$ cat src/rtl/stream_rr_arbiter.sv
// Round-robin arbiter sharing one registered valid/ready data+strobe stream
// between NUM_IN requesters, with bursts of up to MAX_BURST beats per grant.
module stream_rr_arbiter #(
  parameter int NUM_IN     = 4,
  parameter int DATA_WIDTH = 32,
  parameter int MAX_BURST  = 4,
  localparam int STRB_WIDTH = DATA_WIDTH / 8,
  localparam int IDX_WIDTH  = ($clog2(NUM_IN) > 1) ? $clog2(NUM_IN) : 1
) (
  input  logic                           clk,
  input  logic                           rst_n,
  input  logic [NUM_IN*DATA_WIDTH-1:0]   s_data,
  input  logic [NUM_IN*STRB_WIDTH-1:0]   s_strb,
  input  logic [NUM_IN-1:0]              s_valid,
  output logic [NUM_IN-1:0]              s_ready,
  output logic [DATA_WIDTH-1:0]          m_data,
  output logic [STRB_WIDTH-1:0]          m_strb,
  output logic                           m_valid,
  input  logic                           m_ready,
  output logic [IDX_WIDTH-1:0]           grant_idx,
  output logic                           grant_active
);

  localparam int CNT_WIDTH = $clog2(MAX_BURST + 1);
  localparam int SUM_WIDTH = IDX_WIDTH + 1;

  localparam logic [0:0] ST_IDLE  = 1'b0;
  localparam logic [0:0] ST_GRANT = 1'b1;

  logic [0:0]            state_r;
  logic [IDX_WIDTH-1:0]  grant_idx_r;
  logic [IDX_WIDTH-1:0]  rr_ptr_r;
  logic [CNT_WIDTH-1:0]  beat_cnt_r;
  logic                  m_valid_r;
  logic [DATA_WIDTH-1:0] m_data_r;
  logic [STRB_WIDTH-1:0] m_strb_r;

  logic                  out_free_s;
  logic                  gnt_valid_s;
  logic                  up_hs_s;
  logic                  last_beat_s;
  logic                  found_s;
  logic [IDX_WIDTH-1:0]  winner_s;
  logic [SUM_WIDTH-1:0]  cand_s;
  logic [IDX_WIDTH-1:0]  next_ptr_s;
  logic [DATA_WIDTH-1:0] sel_data_s;
  logic [STRB_WIDTH-1:0] sel_strb_s;

  assign grant_active = (state_r == ST_GRANT);
  assign grant_idx    = grant_idx_r;
  assign m_valid      = m_valid_r;
  assign m_data       = m_data_r;
  assign m_strb       = m_strb_r;

  assign out_free_s  = !m_valid_r || m_ready;
  assign gnt_valid_s = s_valid[grant_idx_r];
  assign up_hs_s     = grant_active && out_free_s && gnt_valid_s;
  assign last_beat_s = (beat_cnt_r == CNT_WIDTH'(MAX_BURST - 1));
  assign next_ptr_s  = (grant_idx_r == IDX_WIDTH'(NUM_IN - 1)) ? '0
                                                               : grant_idx_r + IDX_WIDTH'(1);

  // Ready goes only to the granted requester, and only when the output stage can take a beat
  always_comb begin
    s_ready = '0;
    if (grant_active && out_free_s) begin
      s_ready[grant_idx_r] = 1'b1;
    end else begin
      s_ready = '0;
    end
  end

  // Round-robin search: first valid requester at or above the pointer, wrapping at NUM_IN
  always_comb begin
    found_s  = 1'b0;
    winner_s = '0;
    cand_s   = '0;
    for (int k = 0; k < NUM_IN; k++) begin
      cand_s = {1'b0, rr_ptr_r} + SUM_WIDTH'(k);
      if (cand_s >= SUM_WIDTH'(NUM_IN)) begin
        cand_s = cand_s - SUM_WIDTH'(NUM_IN);
      end else begin
        cand_s = cand_s;
      end
      if (!found_s && s_valid[cand_s[IDX_WIDTH-1:0]]) begin
        found_s  = 1'b1;
        winner_s = cand_s[IDX_WIDTH-1:0];
      end else begin
        found_s  = found_s;
      end
    end
  end

  // Data/strobe mux selecting the granted requester's slice
  always_comb begin
    sel_data_s = '0;
    sel_strb_s = '0;
    for (int i = 0; i < NUM_IN; i++) begin
      if (grant_idx_r == IDX_WIDTH'(i)) begin
        sel_data_s = s_data[i*DATA_WIDTH +: DATA_WIDTH];
        sel_strb_s = s_strb[i*STRB_WIDTH +: STRB_WIDTH];
      end else begin
        sel_data_s = sel_data_s;
        sel_strb_s = sel_strb_s;
      end
    end
  end

  // Grant FSM: arbitrate in IDLE, count beats and release in GRANT
  always_ff @(posedge clk or negedge rst_n) begin
    if (!rst_n) begin
      state_r     <= ST_IDLE;
      grant_idx_r <= '0;
      rr_ptr_r    <= '0;
      beat_cnt_r  <= '0;
    end else begin
      case (state_r)
        ST_IDLE: begin
          if (found_s) begin
            state_r     <= ST_GRANT;
            grant_idx_r <= winner_s;
            beat_cnt_r  <= '0;
          end
        end
        ST_GRANT: begin
          // A dropped valid ends the burst even while the output is stalled
          if (!gnt_valid_s) begin
            state_r  <= ST_IDLE;
            rr_ptr_r <= next_ptr_s;
          end else if (up_hs_s) begin
            beat_cnt_r <= beat_cnt_r + CNT_WIDTH'(1);
            if (last_beat_s) begin
              state_r  <= ST_IDLE;
              rr_ptr_r <= next_ptr_s;
            end
          end
        end
        default: begin
          state_r <= ST_IDLE;
        end
      endcase
    end
  end

  // Output register: loads on upstream accept, drains on m_ready independent of the FSM
  always_ff @(posedge clk or negedge rst_n) begin
    if (!rst_n) begin
      m_valid_r <= 1'b0;
      m_data_r  <= '0;
      m_strb_r  <= '0;
    end else if (up_hs_s) begin
      m_valid_r <= 1'b1;
      m_data_r  <= sel_data_s;
      m_strb_r  <= sel_strb_s;
    end else if (m_ready) begin
      m_valid_r <= 1'b0;
    end
  end

endmodule
$ cat config.mk
export PLATFORM = asap7
export DESIGN_NAME = stream_rr_arbiter
export DESIGN_NICKNAME = d
export VERILOG_FILES = /design/src/rtl/stream_rr_arbiter.sv
export SDC_FILE = /design/constraint.sdc
export NUM_CORES = 1
export LEC_CHECK = 0
export BUFFER_PORTS_ARGS = -buffer_cell BUFx4_ASAP7_75t_R
export CAP_MARGIN = 20
export CORE_ASPECT_RATIO = 0.75
export CORE_UTILIZATION = 39
export CORNER = WC
export DETAILED_ROUTE_END_ITERATION = 10
export PLACE_DENSITY = 0.66
export SYNTH_ARGS = -nofsm -noshare
export SYNTH_HDL_FRONTEND = slang
export SYNTH_SLANG_ARGS = --single-unit
$ cat constraint.sdc
# times in ps, capacitances in fF
create_clock -name clk -period 450 [get_ports clk]
set_input_delay 45 -clock clk [delete_from_list [all_inputs] [get_ports clk]]
set_output_delay 45 -clock clk [all_outputs]
set_load 1 [all_outputs]
* Word-level counts from Yosys, hierarchy flattened *
Index checks and enable logic that the tools add are counted.

word-level totals
  bits of input ports = 151
  memories = 0
  output and inout bits = 44
  register bits after elaboration = 45
  latch bits = 0
  RAM bits = 0
  ROM bits = 0

operators by class
  bitwise logic cells = 1
  shifts and indexed selects = 0
  divide/modulo/power cells = 0
  magnitude comparators = 10
  muxes and demuxes = 48
  add/subtract/negate cells = 9
  $mul = 0
  reduce and logical (&&, ||, !) cells = 16
  equal/unequal tests = 9

operators by type and width
  operator             count
  $mux 32              4
  $mux 2               12
  $mux 4               5
  $mux 1               16
  $lt 2x3->1 const B   5
  $bmux 1 s2           5
  $ge 3x3->1 const B   3
  $mux 3               3
  $ne 2x1->1 const B   4
  $sub 2x1->2 const B  4
  $add 2x2->3 const B  2
  $logic_and 1x1->1    6
  $pmux 3 s2           1
  $reduce_and 3->1     2
  $eq 2x2->1 const B   2
  $logic_not 1->1      4
  $add 2x1->3 const B  1
  $add 3x1->3 const B  1
  $eq 3x2->1 const B   1
  $ge 2x3->1 const B   1
  $add 2x1->2 const B  1
  $demux 1 s2          1
  $eq 2x1->1 const B   1
  $ge 2x1->1 const B   1
  7 further kinds      7

* Depth between registers and ports, before layout *
Gate-level depths: netlist (run 1).

  word-level depth = 16
  depth in mapped cells = 8
  gate-level depth less buffers = 5

* Worst setup path after synthesis (run 1) *
No wires, ideal clock.

  kind = register to register
  start point = reg grant_idx_r[0], in the netlist grant_idx[0]
  end point = reg m_data_r[10], in the netlist m_data[10]
  data required time = 411.5 ps
  arrival time = 354.3 ps
  path buffers = 3
  clock period less this slack = 392.8 ps
  slack = 57.2 ps
  cell stages (with the launch flop) = 9
  cell sequence = DFFASRHQNx1 BUFx6f AND2x2 AOI211x1 AO211x2 INVx2 BUFx6f BUFx12f OAI21x1

between the ends
  cells in the longest elaborated chain, start to end = 5
  elaborated cells on any way between the ends = 11
  those cells by class = eq/ne: 3; mux: 6; reduce/logical: 2

ends and longest elaborated chain
  element                 RTL line  text
  from (decl)             31        logic [IDX_WIDTH-1:0] grant_idx_r;
  from (signal assigned)  120       grant_idx_r <= winner_s;
  $logic_not 2->1         98        if (grant_idx_r == IDX_WIDTH'(i)) begin
  $mux 32 (4 in a row)    98
  to (signal assigned)    152       m_data_r <= sel_data_s;
  to (decl)               35        logic [DATA_WIDTH-1:0] m_data_r;

Several ways; a longest one is shown, not always the timed one. The select of a mux whose other input is x is not followed.
A chain may end at the register's enable or synchronous reset.

* Worst setup path after layout (run 1) *
  start point = reg grant_idx_r[0], in the netlist grant_idx[0]
  end point = reg m_data_r[4], in the netlist m_data[4]

The elaborated chain is that of the path after synthesis.

==> results of run 1 <==
-- worst reg2reg max path, stage delays in order, from the launching register on --
cell,delay (ps)
DFFASRHQNx1,110
BUFx3,39
BUFx8,63
NAND2x1,83
OA211x2,60
OR3x1,51
OAI21x1,14
-- logic make-up after synthesis --
family,count (synthesis)
buffers and inverters,159
and+or+nand+nor,137
AOI/OAI and AO/OA,134
DFF,45
xor gates and xnor gates,1
other,1
-- metal layers --
| layer | global-route usage [%] | vias to the layer above | wire (um) |
|---|---|---|---|
| M7 | 0 | - | 0 |
| M5 | 3.25 | 0 | 74 |
| M1 | - | 1951 | - |
| M6 | 0 | 0 | 0 |
| M4 | 5.26 | 93 | 228 |
| M3 | 16.3 | 382 | 589 |
| M2 | 21.6 | 2556 | 547 |
-- layout make-up --
type	count	area (sq um)
sequential	45	17.1
tap	74	2.16
fill	806	57.6
tie	45	1.97
clock buffer	8	1.06
timing repair buffer	211	21.7
multi-input combinational	272	27.9
inverter	124	5.50
-- sequential cells by signal, summed over array words and instances, names as in the netlist --
name and flops:
beat_cnt_r 3, m_data 32, grant_idx 2, m_valid 1
rr_ptr_r 2, m_strb 4, grant_active 1
-- power breakdown --
| part | switching [mW] | internal [mW] | total, mW |
|---|---|---|---|
| combinational | 0.259 | 0.302 | 0.561 |
| clock | 0.0301 | 0.0347 | 0.0648 |
| sequential | 0.0360 | 0.163 | 0.199 |
-- worst max path at each step --
stage	from	cells after the start	to
3_5_place_dp	grant_idx[0]	5	m_data[4]
2_1_floorplan	grant_idx[0]	8	m_data[10]
4_1_cts	grant_idx[1]	5	s_ready[2]
3_3_place_gp	grant_idx[0]	5	rr_ptr_r[0]
6_report	grant_idx[0]	6	m_data[4]
5_1_grt	grant_idx[1]	5	s_ready[3]
-- per-stage QoR --
stage,util [%],setup slack (ps)
global route,57.3,-0.679
CTS,57.2,6.25
detailed placement,56.1,15.0
global placement,56.1,21.3
finish,57.3,-0.0978
floorplan,-,57.2
-- cell usage in the layout (no fill, tap or decap), drive strengths merged, types with 2 or more instances in the layout --
cell       synthesis  routed
OA211             72      72
AO21               9       9
AND3               7       7
AOI211             2       2
OAI21             38      38
INV              124     124
TIEHI              1      45
BUF               35     219
OR3               38      38
OR2                6       6
NAND2             76      76
NOR2               5       5
OA21               4       4
DFFASRHQN         45      45
AND2               2       2
OR4                2       2
AO22               4       4
-- timing repair --
item                                    CTS  global route
endpoints found under the setup margin    3             7
hold buffers                              1             0
setup buffers                             4             0
hold endpoints to repair                 45             0
resized for setup                         1             4
==> results.sh, run 1 <==
export IMPL_yosys_warnings=1
export IMPL_die_w_um=15.5
export IMPL_crit_path_max_fanout=84
export IMPL_slowest_delay_ps=110
export IMPL_via_count=4982
export IMPL_io_pins=195
export IMPL_crit_arrival_ps=503
export IMPL_die_area_sq_um=189
export IMPL_core_sq_um=135
export IMPL_ys_ff_latch=45
export IMPL_worst_pin_slew_ps=213
export IMPL_rrSetupSlack_ps=-0.1
export IMPL_synth_fa_ha_area_share_pct=0
export IMPL_relSlewSlack_pct=33.4
export IMPL_detailedPlacementHpwl_um=1130
export IMPL_die_y_um=12.1
export IMPL_startpoint_type="flip-flop"
export IMPL_finalCritPeriodShare_pct=100
export IMPL_end_kind="flip-flop"
export IMPL_critPathRequiredTime_ps=502
export IMPL_clock_latency_ps=83
export IMPL_slew_violations=0
export IMPL_cts_buffer_depth=2
export IMPL_r2r_end="m_data[4]"
export IMPL_yosys_top_cells_count="122 x INVx1, 76 x NAND2x1, 72 x OA211x2"
export IMPL_syn_inst=477
export IMPL_syn2layout_area_growth_pct=44.4
export IMPL_cts_sinks=45
export IMPL_skew_ps=4.86
export IMPL_outcome="finished, violations left"
export IMPL_io_buffers=194
export IMPL_ys_flop_type="DFFASRHQNx1"
export IMPL_start_util_pct=39.7
export IMPL_worstPathCellList="BUFx3 > BUFx8 > NAND2x1 > OA211x2 > OR3x1 > OAI21x1"
export IMPL_cp_top_family="flip-flops"
export IMPL_synth_top_area_share_pct=31.9
export IMPL_gr_total_overflow=0
export IMPL_grt_max_degree=85
export IMPL_grt_pass1_vias=4885
export IMPL_yosysSeqAreaShare_pct=31.9
export IMPL_ys_async_sr_fraction_pct=100
export IMPL_leakagePower_nw=832
export IMPL_cts_buffers=5
export IMPL_fin_nets=855
export IMPL_hold_viol_final=0
export IMPL_failed_checks="negative setup slack"
export IMPL_synth_xor_area_share_pct=0.300
export IMPL_critPathKind="reg -> reg"
export IMPL_antennaDiodeCount=0
export IMPL_cts_tree="done"
export IMPL_grt_use_total_pct=9.34
export IMPL_setup_ws_ps=-0.0978
export IMPL_viasPerCell=6.40
export IMPL_synth_comb_area_leader="compound AO/OA/AOI/OAI gates"
export IMPL_drtIter0Drc=117
export IMPL_drc_errors=0
export IMPL_cts_root_buffer="BUFx4"
export IMPL_synth_area_sq_um=53.5
export IMPL_synth_cell_types=31
export IMPL_finalSetupViolCount=1
export IMPL_drt_first_pass_iters=3
export IMPL_ant_nets=0
export IMPL_whs_ps=7.76
export IMPL_avgSynthCellArea_sq_um=0.112
export IMPL_reg2regPathDepth=6
export IMPL_power_total_mw=0.825
export IMPL_synth_area_top_cells="DFFASRHQNx1 32%, OA211x2 16%, NAND2x1 12%, INVx1 10%, OAI21x1 8.3%"
export IMPL_clkTransAtPathRegs_ps=38
export IMPL_layout_cells_non_filler=779
export IMPL_wl_um=1440
export IMPL_yosysMostFrequentCell="INVx1"
export IMPL_dp_cells=766
export IMPL_hp_class="in -> async"
export IMPL_r2r_start="grant_idx[0]"
export IMPL_globalplace_congestion=0.569
export IMPL_powerDensity_nw_per_um2=10700
export IMPL_grt_pass1_wl_um=2310
export IMPL_h_tree_depth=2
export IMPL_synth_compound_area_share_pct=29.3
export IMPL_synthSimpleGateAreaFrac_pct=22.5
export IMPL_drt_wirelength_per_cell_um=1.85
export IMPL_num_rows=37
export IMPL_maxCapViolations=0
export IMPL_final_area_sq_um=77.3
export IMPL_crit_slowest_cell="DFFASRHQNx1"
export IMPL_placed_area_sq_um=75.6
export IMPL_rsz0062_at_grt="yes"
export IMPL_layout_drive_gt1_share_pct=44.0
export IMPL_ir_worst_vdd_mv=3.38
export IMPL_max_freq_mhz=2220
export IMPL_fin_crit_ps=450
export IMPL_tns_ps=-0.0978
export IMPL_yosys_area_top_type="DFFASRHQNx1"
export IMPL_crit_buf_inv=2
(Power assumes the default switching activity.)
==> run 2, diff against run 1 <==
- SETUP_SLACK_MARGIN: unset -> 50.0
==> results.sh, run 2 (synthesis gave the netlist of run 1 again) <==
export IMPL_outcome="complete, no violations"
export IMPL_layout_commonest_cell="BUFx4"
export IMPL_setup_ws_ps=17.2
export IMPL_critPathKind="reg -> reg"
export IMPL_hp_class="in -> async"
export IMPL_dr_wl_m4_um=247
export IMPL_comb_power_share_pct=70.3
export IMPL_internal_power_mw=0.544
export IMPL_fin_crit_ps=433
export IMPL_ir_worst_vdd_mv=3.54
export IMPL_syn2layout_area_growth_pct=49.6
export IMPL_leakagePower_nw=891
export IMPL_drc_errors=0
export IMPL_fin_nets=872
export IMPL_io_buffers=194
export IMPL_slew_violations=0
export IMPL_largest_reg_flops=32
export IMPL_cts_sinks=45
export IMPL_finalCritPeriodShare_pct=96.2
export IMPL_routedLengthm2_um=589
export IMPL_p_switching_mw=0.346
export IMPL_h_tree_depth=2
export IMPL_crit_path_max_fanout=16
export IMPL_startpoint_type="flip-flop"
export IMPL_cts_tree="done"
export IMPL_powerDensity_nw_per_um2=11100
export IMPL_clock_latency_ps=83
export IMPL_detailedPlacementHpwl_um=1130
export IMPL_rsz0062_at_grt="yes"
export IMPL_drt_wirelength_per_cell_um=1.96
export IMPL_layout_cells_non_filler=796
export IMPL_clkPwrFrac_pct=7.3
export IMPL_relSlewSlack_pct=44.1
export IMPL_clkTransAtPathRegs_ps=38
export IMPL_cts_buffers=5
export IMPL_drt_first_pass_iters=4
export IMPL_max_freq_mhz=2310
export IMPL_whs_ps=8.00
export IMPL_fillers=793
export IMPL_worst_pin_slew_ps=179
export IMPL_globalplace_congestion=0.569
export IMPL_core_sq_um=135
export IMPL_seqPwrFrac_pct=22.5
export IMPL_die_w_um=15.5
export IMPL_skew_ps=4.47
export IMPL_grt_pass1_vias=4985
export IMPL_io_pins=195
export IMPL_die_area_sq_um=189
export IMPL_start_util_pct=39.7
export IMPL_ant_nets=0
export IMPL_mostFrequentLayoutCells="195 x BUFx4, 121 x INVx1, 76 x NAND2x1, 72 x OA211x2"
export IMPL_cts_root_buffer="BUFx4"
export IMPL_antennaDiodeCount=0
export IMPL_gr_total_overflow=0
export IMPL_die_y_um=12.1
export IMPL_cts_buffer_depth=2
export IMPL_drtIter0Drc=115
export IMPL_via_count=5198
export IMPL_finalSetupViolCount=0
export IMPL_grt_use_total_pct=9.86
export IMPL_grt_pass1_wl_um=2420
export IMPL_layout_drive_gt1_share_pct=45.6
export IMPL_hold_viol_final=0
export IMPL_dp_cells=766
export IMPL_maxCapViolations=0
export IMPL_wl_um=1560
export IMPL_viasPerCell=6.53
export IMPL_wl_m3_um=648
export IMPL_end_kind="flip-flop"
export IMPL_num_rows=37
export IMPL_switching_share_pct=38.8
export IMPL_dp_slack_ps=15.0
export IMPL_critPathRequiredTime_ps=503
export IMPL_crit_arrival_ps=485
export IMPL_tns_ps=0
export IMPL_grt_max_degree=85
-- run 2: cell types whose count changed in the layout (fill, tap and decap cells not counted) --
cell	before	now
BUFx4f	1	7
BUFx2	5	8
AO22x1	3	1
BUFx4	199	195
BUFx16f	0	1
BUFx12f	1	5
BUFx3	6	9
INVx2	1	0
BUFx6f	2	6
AO22x2	1	3
INVx4	0	1
-- run 2: cell type report --
type                    instances  area (sq um)  share of cell area (%)
multi-input cells             272          27.9                    34.9
tie cells                      45          1.97                    2.46
inverters                     124          5.53                    6.90
well taps                      74          2.16                    2.69
repair buffers                228          24.4                    30.4
clock buffers                   8          1.06                    1.33
flip-flops and latches         45          17.1                    21.3
-- run 2: worst max-delay path, cell delays in order (launching register included) --
cell and delay [ps]:
DFFASRHQNx1 119, BUFx3 47, INVx3 16, AOI211x1 32, AO211x2 65, BUFx6f 47
OR3x1 55, OAI21x1 16
-- run 2: path summary, 6_finish.rpt --
kind	startpoint	slack (ps)	depth (start not counted)	endpoint
setup / recovery	grant_idx[0]	17	7	m_data[9]
hold / removal	rst_n	8	2	m_data[6]
setup reg to reg	grant_idx[0]	17	7	m_data[9]
hold reg to reg	m_data[7]	81	1	m_data[7]
max in group asynchronous	rst_n	389	2	rr_ptr_r[1]
min in group clk	m_ready	22	3	m_valid
-- run 2: timing repair --
item | CTS | global route
cloned | 4 | 1
pin swaps | 3 | 2
gates resized for setup | 34 | 10
hold endpoints to repair | 45 | 0
setup buffers | 13 | 3
endpoints found under the setup margin | 47 | 46
hold buffers | 1 | 0
-- run 2: through the flow --
step	util, %	power, mW	area (sq um)
4_1_cts	58.7	0.876	79.2
3_3_place_gp	56.1	0.751	75.6
5_1_grt	59.4	0.928	80.1
2_1_floorplan	-	0.622	55.5
6_report	59.4	0.890	80.1
3_5_place_dp	56.1	0.756	75.6
-- run 2: power by group through the flow --
stage               Clock, mW  Sequential (mW)  Combinational [mW]
floorplan                   0            0.196               0.426
global placement            0            0.204               0.547
detailed placement          0            0.204               0.552
CTS                    0.0658            0.200               0.611
global route           0.0682            0.203               0.656
finish                 0.0647            0.200               0.626
-- run 2: per-layer routing --
metal / global-route usage [%] / share of wire [%]
M2: 22.7 / 38
M3: 17.3 / 42
M4: 5.65 / 16
M5: 3.25 / 4.8
M6: 0 / 0
M7: 0 / 0
